File: src/rtl/miriscv_im_arb.sv
// Two-port instruction-memory arbiter: fetch (port 0) and debug/loader
// (port 1) share one combinationally-read instruction memory. Grants are
// same-cycle, responses arrive exactly one cycle after the transfer, and the
// debug port can take exclusive ownership by holding dbg_lock_i.
module miriscv_im_arb #(
  parameter logic [23:0] BASE_HI = 24'h760000,
  parameter int          IDX_W   = 6
) (
  input  logic        clk_i,
  input  logic        rst_n_i,
  input  logic        if_req_i,
  input  logic [31:0] if_addr_i,
  output logic        if_gnt_o,
  output logic        if_rvalid_o,
  output logic [31:0] if_rdata_o,
  output logic        if_err_o,
  input  logic        dbg_req_i,
  input  logic [31:0] dbg_addr_i,
  output logic        dbg_gnt_o,
  output logic        dbg_rvalid_o,
  output logic [31:0] dbg_rdata_o,
  output logic        dbg_err_o,
  input  logic        dbg_lock_i,
  output logic [31:0] mem_addr_o,
  input  logic [31:0] mem_rd_i
);

  typedef enum logic {IDLE, RESP} state_t;

  state_t      state;
  logic        owned;      // debug holds exclusive ownership
  logic        last_gnt;   // 0: fetch granted last, 1: debug granted last
  logic        resp_port;  // port owed the pending response
  logic [31:0] addr_p0;    // address of the transfer being answered
  logic        lock_eff;
  logic        xfer;
  logic        in_range;
  logic        resp_ok;

  // Ownership drops in the very cycle the lock request is withdrawn.
  assign lock_eff = owned & dbg_lock_i;
  assign xfer     = if_gnt_o | dbg_gnt_o;

  // Same-cycle grant: lock first, then round-robin on contention.
  always_comb begin
    if_gnt_o  = 1'b0;
    dbg_gnt_o = 1'b0;
    if (lock_eff) begin
      dbg_gnt_o = dbg_req_i;
    end else if (if_req_i && dbg_req_i) begin
      if_gnt_o  = last_gnt;
      dbg_gnt_o = ~last_gnt;
    end else begin
      if_gnt_o  = if_req_i;
      dbg_gnt_o = dbg_req_i;
    end
  end

  // Control state: response FSM, arbitration history and ownership.
  always_ff @(posedge clk_i or negedge rst_n_i) begin
    if (!rst_n_i) begin
      state     <= IDLE;
      owned     <= 1'b0;
      last_gnt  <= 1'b1;
      resp_port <= 1'b0;
    end else begin
      if (xfer) begin
        state     <= RESP;
        resp_port <= dbg_gnt_o;
        last_gnt  <= dbg_gnt_o;
      end else begin
        state <= IDLE;
      end
      if (!dbg_lock_i) begin
        owned <= 1'b0;
      end else if (dbg_gnt_o) begin
        owned <= 1'b1;
      end
    end
  end

  // Granted address capture; only observed while a response is pending.
  always_ff @(posedge clk_i) begin
    if (xfer) begin
      addr_p0 <= dbg_gnt_o ? dbg_addr_i : if_addr_i;
    end
  end

  // Window match, word alignment, and word index within the memory depth.
  always_comb begin
    in_range = (addr_p0[31:8] == BASE_HI) && (addr_p0[1:0] == 2'b00) &&
               ({26'd0, addr_p0[7:2]} < (32'd1 << IDX_W));
  end

  // Response stage: route memory data to the port owed the response.
  always_comb begin
    if_rvalid_o  = (state == RESP) && !resp_port;
    dbg_rvalid_o = (state == RESP) && resp_port;
    resp_ok      = (state == RESP) && in_range;
    if_rdata_o   = (if_rvalid_o && resp_ok) ? mem_rd_i : 32'h0;
    dbg_rdata_o  = (dbg_rvalid_o && resp_ok) ? mem_rd_i : 32'h0;
    if_err_o     = if_rvalid_o && !in_range;
    dbg_err_o    = dbg_rvalid_o && !in_range;
    mem_addr_o   = (state == RESP) ? addr_p0 : 32'h0;
  end

endmodule

File: config.mk
export PLATFORM = ihp-sg13g2
export DESIGN_NAME = miriscv_im_arb
export DESIGN_NICKNAME = d
export VERILOG_FILES = /design/src/rtl/miriscv_im_arb.sv
export SDC_FILE = /design/constraint.sdc
export NUM_CORES = 1
export LEC_CHECK = 0
export BUFFER_PORTS_ARGS = -buffer_cell sg13g2_buf_2
export CORE_ASPECT_RATIO = 0.5
export CORE_UTILIZATION = 44
export DETAILED_ROUTE_END_ITERATION = 10
export PLACE_DENSITY = 0.84
export SLEW_MARGIN = 20
export SYNTH_ARGS = -nofsm -noshare
export SYNTH_HDL_FRONTEND = slang
export SYNTH_SLANG_ARGS = --single-unit
File: constraint.sdc
create_clock -name clk_i -period 1.3 [get_ports clk_i]
set_clock_uncertainty 0.15 [all_clocks]
set_input_delay 0 -clock clk_i [delete_from_list [all_inputs] [get_ports clk_i]]
set_output_delay 0 -clock clk_i [all_outputs]
set_load 0.02 [all_outputs]
* Word-level counts from Yosys, hierarchy flattened
Index checks and enable logic that the tools add are counted.
** Storage, ports and cells
- Register bits :: 36
- Output and inout port bits :: 102
- Word-level logic and storage cells :: 33
- Input port bits :: 101
** Cells by class
- Equal/unequal tests :: 2
- Bitwise gates (word level) :: 3
- Multiplexer cells :: 11
- Reductions and logical operators :: 12
** Operators with widths (number)
- $mux W32 :: 4
- $eq A24 B23 Y1 const B :: 1
- $logic_and A1 B1 Y1 :: 9
- $mux W1 :: 7
- $logic_not A1 Y1 :: 2
- $logic_not A2 Y1 :: 1
- $ne A2 B2 Y1 const B :: 1
- $and A1 B1 Y1 :: 1
- $not A1 Y1 :: 1
- $or A1 B1 Y1 :: 1

* Depth between registers and ports, before layout
Gate-level depths: netlist of the first run.
- Word-level depth :: 5
- Mapped depth :: 7
- Depth with buffers taken out :: 5

* Worst setup path before layout of the first run
Ideal clock, no wire load.
- Path type :: register -> output
- Start point :: register addr_p0[10]
- End point :: output dbg_rdata_o[25]
- Data required time :: 1150 ps
- Buffers on the path :: 2
- Slack :: 149 ps
- Arrival :: 1001 ps
- Stages on the path, launching flop included :: 7
- Cell sequence :: dfrbpq_1 -> nor4_1 -> nand4_1 -> nor3_2 -> buf_4 -> buf_8 -> and3_1
** On the way
- Word-level cells in the longest chain between the ends :: 5
** RTL lines
- from (decl) :: RTL line 34 : logic [31:0] addr_p0;
- from (signal assigned) :: RTL line 85 : addr_p0 <= dbg_gnt_o ? dbg_addr_i : if_addr_i;
- $eq A24 B23 Y1 :: RTL line 91 : in_range = (addr_p0[31:8] == BASE_HI) && (addr_p0[1:0] == 2'b00) &&
- $logic_and A1 B1 Y1 :: RTL line 91
- $logic_and A1 B1 Y1 :: RTL line 99 : resp_ok = (state == RESP) && in_range;
- $logic_and A1 B1 Y1 :: RTL line 101 : dbg_rdata_o = (dbg_rvalid_o && resp_ok) ? mem_rd_i : 32'h0;
- $mux W32 :: RTL line 101
- to (decl) :: RTL line 21 : output logic [31:0] dbg_rdata_o,
No other way between the ends.

* Worst setup path after layout of the first run
- Start point :: register addr_p0[19]
- End point :: output if_rdata_o[13]
** On the way
- Word-level cells in the longest chain between the ends :: 5
** RTL lines
- $eq A24 B23 Y1 :: RTL line 91
- $logic_and A1 B1 Y1 :: RTL line 91
- $logic_and A1 B1 Y1 :: RTL line 99
- $logic_and A1 B1 Y1 :: RTL line 100 : if_rdata_o = (if_rvalid_o && resp_ok) ? mem_rd_i : 32'h0;
- $mux W32 :: RTL line 100
- to (decl) :: RTL line 15 : output logic [31:0] if_rdata_o,
No other way between the ends.

==> results.txt, run 1 <==
----------------------------------------------------
[Power]
  Ratio of total power to cell area ... 379 nW/um^2
  Total Power Consumption ... 0.00354 W
  Static leakage ... 184 nW
  Worst-case vdd ir drop ... 7.20 mV

[Route]
  WL final ... 25.5 mm
  DRT antenna net count ... 0
  Number of detailed-route iterations in the first pass ... 5
  Mean routed wirelength per cell ... 37.9 microns
  Number of DRC markers after the initial detailed-route iteration ... 664
  Routed vias ... 4453
  Number of remaining DRC errors ... 0
  Per-cell via count in the routed design ... 6.61

[Critical path]
  Chain of cells forming the critical path ... nor4_2 > nand3_1 > nor3_2 > buf_8 > buf_8 > and3_1 > buf_8
  Critical Path Start Type ... flop
  Kind of cell adding the most delay to the critical path ... simple AND/OR/NAND/NOR gates
  Critical-path maximum fanout ... 6
  Most numerous cell on the critical path ... buf_8
  Crit path buffers/inverters ... 3
  Crit Path Category ... reg -> out
  Required time of the critical path ... 1.15 ns
  Max stage delay on crit path ... 0.23 ns
  Nature of the critical path endpoint ... output port
  Max stage delay cell, worst path ... nor3_2
  Data arrival time of the worst path ... 1.50 ns

[Timing]
  Post-layout minimum cycle time ... 1.65 ns
  Period utilisation layout ... 127%
  Number of max-fanout violations in the final report ... 0
  Highest attainable clock frequency ... 607 MHz
  Least setup slack across all paths after layout ... -0.347 ns
  Worst relative slew slack ... 85.7%
  Transition time at the pin with the least slew margin ... 0.358 ns
  Setup Viol. Count Final ... 68
  Setup repair after global routing missed its margin ... yes
  Number of failing hold endpoints at the final stage ... 0
  Slew Viols, Final ... 0
  Final setup TNS ... -20.42 ns

[Synthesis]
  Share of the synthesized area in the top cell type ... 39.3%
  Netlist cell types ... 18
  Number of instances in the synthesized netlist ... 323
  Largest area contributor in the netlist ... dfrbpq_1
  Synthesis-stage register bit count ... 36
  Total of warnings raised by yosys ... 1
  Post-synthesis instance area ... 4490 sq um
  Most frequent cells after synthesis ... 66 x nand2_1, 66 x nand3_1, 64 x and3_1, 36 x dfrbpq_1, 34 x and2_1
  Ranking of synthesized cells by area ... dfrbpq_1 39%, and3_1 18%, nand3_1 13%, nand2_1 11%, and2_1 6.9%
  Avg Inst Size Synth ... 13.9 sq um
  Sequential area share after synthesis ... 39.3%
  Commonest register cell after synthesis ... dfrbpq_1

[Floorplanning]
  Top-Level Pins ... 203
  Initial core utilization ... 46.3%
  Placeable core region ... 9700 sq um
  Std-Cell Rows ... 18
  Y dimension of the die ... 106 microns
  Die boundary width ... 178 microns
  Die footprint ... 18900 sq um
  Well-Tap Cells ... 0

[Layout]
  Number of diodes ... 0
  Number of standard cells in the final layout excluding fillers ... 674
  Combined area of the multi-input logic cells ... 2420 sq um
  Core utilization of the finished layout ... 96.2%
  Final net count ... 773
  Growth of design area from synthesis to finish ... 108%
  Seq. cell area ... 1770 sq um
  Filler cells ... 111
  Proportion of layout cells with a drive suffix above 1 ... 37.4%

[Global route]
  Busiest grt layer ... Metal2
  GR Metal4 Demand/Resource ... 2.02%
  Aggregate global-route resource usage ... 13.4%
  Global-route congestion overflow total ... 0
  Wire length of the first global-routing pass ... 28.0 mm
  Metal2 demand-to-capacity share in global routing ... 34.9%
  Fraction of Metal3 tracks used by global routing ... 19.2%
  Maximum number of pins on one net before global-route repair ... 9
  Number of antenna violations at the first check in global routing ... 0
  Number of global-route vias before repair ... 3729

[Placement]
  Half-perimeter wire length of the detailed placement result ... 12.6 mm
  IO buf count ... 202
  Inst Count DP ... 589
  Gp weighted congestion ... 0.529

[Min path]
  Hold crit path type ... in -> out

[CTS]
  CTS Buffer Depth ... 2
  TritonCTS clock tree ... built
  Root buffer cell ... buf_8
  H-tree lvl count ... 3
  CTS Buf Count ... 9
  Number of sinks handled by clock tree synthesis ... 36
  Reg clk slew, reported paths ... 0.03 ns
  Insertion delay of the later-clocked pin in the worst-skew pair ... 0.17 ns

[Status]
  Violated checks ... negative setup slack
  Result of the run ... finished with violations

[Run]
  Max-capacitance violation count ... 0

----------------------------------------------------
[layer usage]
layer | routed length (microns) | vias to the layer above
Metal1 | - | 1796
Metal2 | 11400 | 2128
Metal3 | 10800 | 494
Metal4 | 3130 | 35
Metal5 | 198 | -
[repair_timing]
item / CTS / global route
gates resized for setup: 19 / 91
setup endpoints to repair: 74 / 103
pin swaps: 11 / 61
hold buffers: 67 / 0
endpoints found under the hold margin: 38 / 0
cloned: 0 / 0
setup buffers: 2 / 3
[report_power, final]
group          switching [W]  internal (W)
logic               0.000488      0.000415
clock network       0.000366      0.000518
registers          0.0000896       0.00166
[worst register-to-register path: stages, from the launching register on]
cell and delay, ns:
dfrbpq_1 0.18, nand2_1 0.07, nand3_1 0.11, buf_1 0.11
inv_2 0.06, buf_8 0.09, buf_2 0.13, nand2_1 0.11
nand3_1 0.07
[kinds of logic (layout without fill, tap and decap cells)]
| kind of cell | after synthesis | in the layout | share of synthesized area [%] |
|---|---|---|---|
| buf+inv | 38 | 358 | 7.56 |
| flops | 36 | 36 | 39.3 |
| compound gates | 4 | 4 | 0.848 |
| simple gates | 244 | 244 | 52.2 |
| other cells | 1 | 32 | 0.162 |
[cell usage in the layout (no fill, tap or decap)]
cell type / count
dlygate4sd3_1: 67
buf_2: 154
buf_16: 1
buf_8: 85
nand3_1: 66
inv_2: 1
a22oi_1: 1
and3_1: 64
nor4_2: 3
tiehi: 32
buf_4: 1
dfrbpq_2: 4
a21oi_1: 1
nor2b_1: 6
nor3_2: 1
nand2_2: 1
buf_1: 41
dfrbpq_1: 32
and2_1: 34
nand4_1: 2
a21oi_2: 1
nor2_1: 1
nand2_1: 65
o21ai_1: 1
inv_1: 8
nor4_1: 1
[state kept, by name (all words and copies together) (netlist names)]
signal     flops
addr_p0       32
last_gnt       1
owned          1
resp_port      1
state          1
[cell type report]
| class | count | share of cell area, % |
|---|---|---|
| multi-input cells | 248 | 26.0 |
| flip-flops and latches | 36 | 19.0 |
| clock inverters | 4 | 0.233 |
| inverters | 5 | 0.311 |
| clock buffers | 9 | 2.28 |
| repair buffers | 340 | 49.7 |
| tie cells | 32 | 2.49 |
[path summary, 6_finish.rpt]
kind | depth (start not counted) | to | start | slack (ns)
max | 7 | if_rdata_o[13] | addr_p0[19] | -0.35
min | 3 | if_rdata_o[24] | mem_rd_i[24] | 0.09
max reg2reg | 8 | addr_p0[22] | owned | 0.10
min reg2reg | 2 | owned | owned | 0.17
max in group asynchronous | 2 | owned | rst_n_i | 0.69
min in group asynchronous | 2 | resp_port | rst_n_i | 0.29
[metrics by stage]
stage | instance area, sq um | hold slack, ns | setup slack (ns)
finish | 9330 | 0.0883 | -0.347
detailed placement | 6750 | 0.0195 | -0.0462
global route | 9330 | 0.0923 | -0.393
global placement | 6750 | 0.0112 | -0.0330
CTS | 8270 | 0.0327 | -0.149
floorplan | 4720 | -0.0608 | 0.149
Note: power is estimated with default switching activity, not from simulation.
==> inputs of run 2 (changes only) <==
--- a/config.mk
+++ b/config.mk
@@ -7,9 +7,9 @@
 export LEC_CHECK = 0
 export BUFFER_PORTS_ARGS = -buffer_cell sg13g2_buf_2
 export CORE_ASPECT_RATIO = 0.5
-export CORE_UTILIZATION = 44
+export CORE_UTILIZATION = 39
 export DETAILED_ROUTE_END_ITERATION = 10
-export PLACE_DENSITY = 0.84
+export PLACE_DENSITY = 0.79
 export SLEW_MARGIN = 20
 export SYNTH_ARGS = -nofsm -noshare
 export SYNTH_HDL_FRONTEND = slang
==> constraint.sdc (replaced) <==
create_clock -name clk_i -period 1.4 [get_ports clk_i]
set_clock_uncertainty 0.15 [all_clocks]
set_input_delay 0 -clock clk_i [delete_from_list [all_inputs] [get_ports clk_i]]
set_output_delay 0 -clock clk_i [all_outputs]
set_load 0.02 [all_outputs]
==> run 2 against run 1 <==
  * The flow still finishes with violations (negative setup slack)
  * Setup slack improved by 0.15 ns
  * Wire length decreased by 17%
  * Global-route usage decreased by 1.3 points
  * Critical endpoint is now dbg_rdata_o[17]
  * Critical path depth increased by 1
  * Critical path type unchanged
  * Largest cell class unchanged
  * Via count decreased by 14%
  * Sequential power decreased by 7%
==> results.txt, run 2 (synthesized netlist as in run 1, its figures left out) <==
----------------------------------------------------
[Status]
  Result of the run ... finished with violations
  Violated checks ... negative setup slack

[Min path]
  Hold crit path type ... in -> reg
  Worst min-delay path startpoint ... if_req_i
  Hold Crit Endpoint ... last_gnt
  Hold path cells ... 4 (+1)

[CTS]
  TritonCTS clock tree ... built
  Root buffer cell ... buf_8
  Reg clk slew, reported paths ... 0.03 ns (about the same)
  Insertion delay of the later-clocked pin in the worst-skew pair ... 0.17 ns (about the same)
  Number of sinks handled by clock tree synthesis ... 36 (unchanged)
  H-tree lvl count ... 3 (unchanged)
  CTS Buf Count ... 9 (unchanged)
  CTS Buffer Depth ... 2 (unchanged)

[Layout]
  Leading cell type in the layout, fill and taps excluded ... buf_2
  Growth of design area from synthesis to finish ... 106%
  Commonest non-fill, non-tap cells in the layout ... 152 x buf_2, 81 x buf_8, 67 x dlygate4sd3_1
  Number of diodes ... 0 (unchanged)
  Final design instance area without fill ... 9230 sq um (-1.1%)
  Proportion of layout cells with a drive suffix above 1 ... 38.0% (+0.62 points)
  Register with the most flip-flops ... addr_p0
  Number of flip-flops in the largest register ... 32 (unchanged)
  Final net count ... 762 (-1.4%)

[Critical path]
  Required time of the critical path ... 1.25 ns (+0.10 ns)
  Startpoint of the lowest-slack register-to-register path ... owned
  Worst reg2reg endpoint ... addr_p0[26]
  Critical Path Start Type ... flop
  Crit Path Category ... reg -> out
  Data arrival time of the worst path ... 1.45 ns (-0.05 ns)
  Worst R2R Path Depth ... 6 (-2)
  Critical-path maximum fanout ... 4 (-2)
  Nature of the critical path endpoint ... output port
  R2r setup slk ... 0.17 ns (+0.07 ns)

[Route]
  Number of remaining DRC errors ... 0 (unchanged)
  Per-cell via count in the routed design ... 5.75 (-13%)
  WL final ... 21.2 mm (-17%)
  Routed vias ... 3809 (-14%)
  Mean routed wirelength per cell ... 32.0 microns (-15%)
  Number of DRC markers after the initial detailed-route iteration ... 322 (-52%)
  DRT antenna net count ... 0 (unchanged)
  Number of detailed-route iterations in the first pass ... 4 (-1)

[Timing]
  Number of max-fanout violations in the final report ... 0 (unchanged)
  Worst Hold Slack ... 0.0505 ns (-0.0377 ns)
  Transition time at the pin with the least slew margin ... 0.314 ns (-0.0444 ns)
  Setup Viol. Count Final ... 66 (-2.9%)
  Post-layout minimum cycle time ... 1.60 ns
  Setup repair after global routing missed its margin ... yes
  Highest attainable clock frequency ... 626 MHz
  Slew Viols, Final ... 0 (unchanged)
  Number of failing hold endpoints at the final stage ... 0 (unchanged)
  Period utilisation layout ... 114%
  Worst relative slew slack ... 87.5% (+1.8 points)
  Least setup slack across all paths after layout ... -0.197 ns (+0.150 ns)

[Power]
  Static leakage ... 237 nW (+28%)
  Proportion of power drawn by flip-flops and latches ... 51.0% (+1.6 points)
  Clock network fraction of design power ... 25.0% (about the same)
  Combinational power share ... 24.0% (-1.5 points)
  Design internal power ... 0.00240 W (-7.3%)
  Switching power summed over all nets ... 0.000768 W (-19%)
  Worst-case vdd ir drop ... 6.52 mV (-9.5%)
  Ratio of total power to cell area ... 344 nW/um^2 (-9.4%)
  Switch share ... 24.2% (-2.5 points)

[Floorplanning]
  Die footprint ... 20700 sq um (+9.4%)
  Initial core utilization ... 41.4% (-4.9 points)
  Top-Level Pins ... 203 (unchanged)
  Std-Cell Rows ... 19 (+1)
  Die boundary width ... 187 microns (+5.0%)
  Y dimension of the die ... 111 microns (+4.2%)
  Placeable core region ... 10900 sq um (+12%)
  Well-Tap Cells ... 0 (unchanged)

[Placement]
  Cell Area, Placed ... 6630 sq um (-1.8%)
  Gp weighted congestion ... 0.542 (+2.6%)
  IO buf count ... 202 (unchanged)
  Half-perimeter wire length of the detailed placement result ... 12.1 mm (-4.1%)

[Global route]
  Number of global-route vias before repair ... 3683 (-1.2%)
  Maximum number of pins on one net before global-route repair ... 9 (unchanged)
  Global-route congestion overflow total ... 0 (unchanged)
  Number of antenna violations at the first check in global routing ... 0 (unchanged)
  Wire length of the first global-routing pass ... 28.3 mm (+1.0%)
  Aggregate global-route resource usage ... 12.1% (-1.3 points)

[Run]
  Max-capacitance violation count ... 0 (unchanged)

----------------------------------------------------
run 2: final cells by class:
type                    count  area [sq um]
repair buffers            329          4520
multi-input cells         248          2430
flip-flops and latches     36          1780
fillers                   330          1630
tie cells                  32           232
clock buffers               9           212
inverters                   5          27.2
clock inverters             4          21.8
run 2: timing repair:
item / CTS / global route
endpoints found under the hold margin: 37 / 0
pin swaps: 46 / 26
resized for setup: 64 / 46
setup endpoints to repair: 60 / 90
gates cloned: 0 / 0
hold buffers: 67 / 0
setup buffers: 6 / 4
run 2: metrics by stage:
| step | cells | total power (W) | worst slack (ns) | setup TNS [ns] | util, % |
|---|---|---|---|---|---|
| after floorplan | 354 | 0.00189 | 0.249 | 0 | - |
| after global placement | 573 | 0.00217 | 0.0294 | 0 | 61.0 |
| after detailed placement | 573 | 0.00218 | 0.0312 | 0 | 61.0 |
| after CTS | 659 | 0.00307 | -0.0694 | -2.87 | 80.7 |
| after global routing | 663 | 0.00327 | -0.262 | -11.96 | 85.0 |
| final | 663 | 0.00317 | -0.197 | -8.52 | 85.0 |
run 2: power groups by stage:
stage	combinational, W	sequential [W]	clock (W)
after floorplan	0.000304	0.00158	0
after global placement	0.000566	0.00160	0
after detailed placement	0.000573	0.00160	0
after CTS	0.000693	0.00160	0.000774
after global routing	0.000812	0.00163	0.000833
final	0.000761	0.00162	0.000792
run 2: how the worst max path moves through the flow:
| stage | startpoint | end | slack [ns] | cells past startpoint |
|---|---|---|---|---|
| global placement | addr_p0[10] | dbg_rdata_o[30] | 0.03 | 7 |
| finish | addr_p0[16] | dbg_rdata_o[17] | -0.20 | 8 |
| CTS | addr_p0[24] | if_rdata_o[24] | -0.07 | 8 |
| detailed placement | addr_p0[10] | if_rdata_o[30] | 0.03 | 7 |
| global route | addr_p0[16] | dbg_rdata_o[17] | -0.26 | 8 |
| floorplan | addr_p0[10] | dbg_rdata_o[25] | 0.25 | 6 |
run 2: per-layer routing:
layer / vias to the layer above / wire length (microns) / global-route usage [%]
Metal1: 1766 / - / -
Metal2: 1832 / 11000 / 32.4
Metal3: 208 / 8720 / 17.3
Metal4: 3 / 1520 / 0.564
Metal5: - / 35 / 0
run 2: critical path, stage by stage, from the launching register on:
cell and delay [ns]:
dfrbpq_2 0.19, nor4_2 0.18, nand3_1 0.16, nor3_2 0.17, buf_2 0.13, buf_8 0.08, buf_2 0.08, and3_1 0.16
buf_2 0.13
==> inputs of run 3 (changes only) <==
--- a/config.mk
+++ b/config.mk
@@ -10,6 +10,8 @@
 export CORE_UTILIZATION = 39
 export DETAILED_ROUTE_END_ITERATION = 10
 export PLACE_DENSITY = 0.79
+export REMOVE_ABC_BUFFERS = 1
+export SKIP_LAST_GASP = 1
 export SLEW_MARGIN = 20
 export SYNTH_ARGS = -nofsm -noshare
 export SYNTH_HDL_FRONTEND = slang
==> run 3 against run 2 <==
  * Global-route usage rose by 0.29 points
  * Maximum frequency shrank 0.34%
  * Sequential power barely moved
  * Combinational power is essentially flat
  * Largest cell class unchanged
  * Non-clock buffer count fell by 1
  * Cell count down 0.15%
  * The flow still finishes with violations (negative setup slack)
==> results.txt, run 3 (synthesized netlist as in run 1, its figures left out) <==
----------------------------------------------------
[Status]
  Result of the run ... finished with violations
  Violated checks ... negative setup slack

[CTS]
  H-tree lvl count ... 3 (unchanged)
  Reg clk slew, reported paths ... 0.03 ns (about the same)
  Number of sinks handled by clock tree synthesis ... 36 (unchanged)
  CTS Buffer Depth ... 2 (unchanged)
  Root buffer cell ... buf_8
  CTS Buf Count ... 9 (unchanged)
  Insertion delay of the later-clocked pin in the worst-skew pair ... 0.17 ns (about the same)
  TritonCTS clock tree ... built

[Global route]
  Number of antenna violations at the first check in global routing ... 0 (unchanged)
  Global-route congestion overflow total ... 0 (unchanged)
  Maximum number of pins on one net before global-route repair ... 9 (unchanged)
  Number of global-route vias before repair ... 3656 (-0.73%)
  Aggregate global-route resource usage ... 12.4% (+0.29 points)
  Wire length of the first global-routing pass ... 28.6 mm (+1.1%)

[Layout]
  Leading cell type in the layout, fill and taps excluded ... buf_2
  Final design instance area without fill ... 9320 sq um (+0.96%)
  Growth of design area from synthesis to finish ... 108%
  Final net count ... 761 (-0.13%)
  Proportion of layout cells with a drive suffix above 1 ... 36.4% (-1.6 points)
  Number of diodes ... 0 (unchanged)
  Number of standard cells in the final layout excluding fillers ... 662 (-0.15%)
  Filler cells ... 327 (-0.91%)
  Number of flip-flops in the largest register ... 32 (unchanged)
  Commonest non-fill, non-tap cells in the layout ... 141 x buf_2, 83 x buf_8, 66 x nand2_1, 66 x nand3_1, 66 x dlygate4sd3_1
  Register with the most flip-flops ... addr_p0

[Floorplanning]
  Top-Level Pins ... 203 (unchanged)
  Std-Cell Rows ... 19 (unchanged)
  Initial core utilization ... 41.4% (unchanged)
  Die footprint ... 20700 sq um (unchanged)
  Well-Tap Cells ... 0 (unchanged)
  Placeable core region ... 10900 sq um (unchanged)
  Y dimension of the die ... 111 microns (unchanged)
  Die boundary width ... 187 microns (unchanged)

[Placement]
  IO buf count ... 202 (unchanged)
  Cell Area, Placed ... 6660 sq um (+0.55%)
  Inst Count DP ... 576 (+0.52%)
  Gp weighted congestion ... 0.516 (-4.9%)
  Half-perimeter wire length of the detailed placement result ... 12.5 mm (+3.2%)

[Run]
  Max-capacitance violation count ... 0 (unchanged)

[Timing]
  Slew Viols, Final ... 0 (unchanged)
  Number of failing hold endpoints at the final stage ... 0 (unchanged)
  Worst Hold Slack ... 0.0759 ns (+0.0253 ns)
  Highest attainable clock frequency ... 624 MHz (-0.34%)
  Setup Viol. Count Final ... 66 (unchanged)
  Number of max-fanout violations in the final report ... 0 (unchanged)
  Final setup TNS ... -7.71 ns (+0.808 ns)
  Setup repair after global routing missed its margin ... yes
  Period utilisation layout ... 114% (+0.38 points)
  Worst relative slew slack ... 91.9% (+4.4 points)
  Transition time at the pin with the least slew margin ... 0.203 ns (-0.111 ns)
  Least setup slack across all paths after layout ... -0.203 ns (-0.00538 ns)
  Post-layout minimum cycle time ... 1.60 ns (+0.00538 ns)

[Critical path]
  Data arrival time of the worst path ... 1.45 ns (about the same)
  Most numerous cell on the critical path ... buf_8
  Crit Path Category ... reg -> out
  Critical Path Start Type ... flop
  Max stage delay on crit path ... 0.23 ns (+0.04 ns)
  Max stage delay cell, worst path ... nor3_2
  Crit path buffers/inverters ... 3 (-1)
  Nature of the critical path endpoint ... output port
  Kind of cell adding the most delay to the critical path ... simple AND/OR/NAND/NOR gates
  Required time of the critical path ... 1.25 ns (about the same)
  Critical-path maximum fanout ... 6 (+2)
  Chain of cells forming the critical path ... nor2b_1 > nand4_1 > nor3_2 > buf_8 > buf_16 > and3_1 > buf_8

[Route]
  Routed vias ... 3866 (+1.5%)
  Number of detailed-route iterations in the first pass ... 4 (unchanged)
  Per-cell via count in the routed design ... 5.84 (+1.6%)
  Number of DRC markers after the initial detailed-route iteration ... 380 (+18%)
  WL final ... 21.8 mm (+2.8%)
  DRT antenna net count ... 0 (unchanged)
  Number of remaining DRC errors ... 0 (unchanged)
  Mean routed wirelength per cell ... 33.0 microns (+3.0%)

[Power]
  Ratio of total power to cell area ... 337 nW/um^2 (-1.9%)
  Static leakage ... 235 nW (-0.69%)
  Worst-case vdd ir drop ... 4.62 mV (-29%)

[Min path]
  Hold crit path type ... in -> reg

----------------------------------------------------
-- run 3: cell type report --
class                           count  area (sq um)  share of cell area (%)
Clock buffer                        9           212                    2.28
Clock inverter                      4          21.8                   0.234
Inverter                            5          27.2                   0.292
Multi-Input combinational cell    248          2420                    25.9
Sequential cell                    36          1770                    19.0
Tie cell                           32           232                    2.49
Timing Repair Buffer              328          4640                    49.8
-- run 3: final timing paths --
kind / start / to / slack (ns) / cells after the start
max reg2reg: owned / addr_p0[31] / 0.17 / 7
min in group asynchronous: rst_n_i / owned / 0.26 / 2
max in group asynchronous: rst_n_i / last_gnt / 0.82 / 2
max: addr_p0[30] / dbg_rdata_o[22] / -0.20 / 7
min: dbg_req_i / addr_p0[29] / 0.08 / 4
min reg2reg: owned / owned / 0.13 / 2
-- run 3: worst register-to-register path, stage delays in order, from the launching register on --
cell	delay, ns
dfrbpq_1	0.18
nand2_1	0.07
nand3_1	0.05
buf_4	0.10
buf_1	0.13
buf_1	0.21
nand3_1	0.14
nand3_1	0.08
-- run 3: what timing repair did --
action	CTS	global route
setup buffers	3	4
hold buffers	66	0
gates resized for setup	91	15
setup endpoints to repair	66	82
hold endpoints to repair	37	0
pin swaps	67	5
-- run 3: layer usage --
layer   wire length, microns  track usage [%]
Metal5                    66                0
Metal4                  2060             1.24
Metal3                  8990             17.2
Metal2                 10700             33.2
-- run 3: report_power, final --
| group | internal, W | switching, W |
|---|---|---|
| registers | 0.00154 | 0.0000660 |
| logic | 0.000370 | 0.000389 |
| clock network | 0.000480 | 0.000296 |
-- run 3: metrics by stage --
step	setup WS (ns)	total power, W	util, %
global route	-0.292	0.00324	85.8
CTS	-0.0693	0.00306	83.8
detailed placement	0.00459	0.00218	61.4
finish	-0.203	0.00314	85.8
global placement	0.0252	0.00217	61.4
floorplan	-0.717	0.00186	-
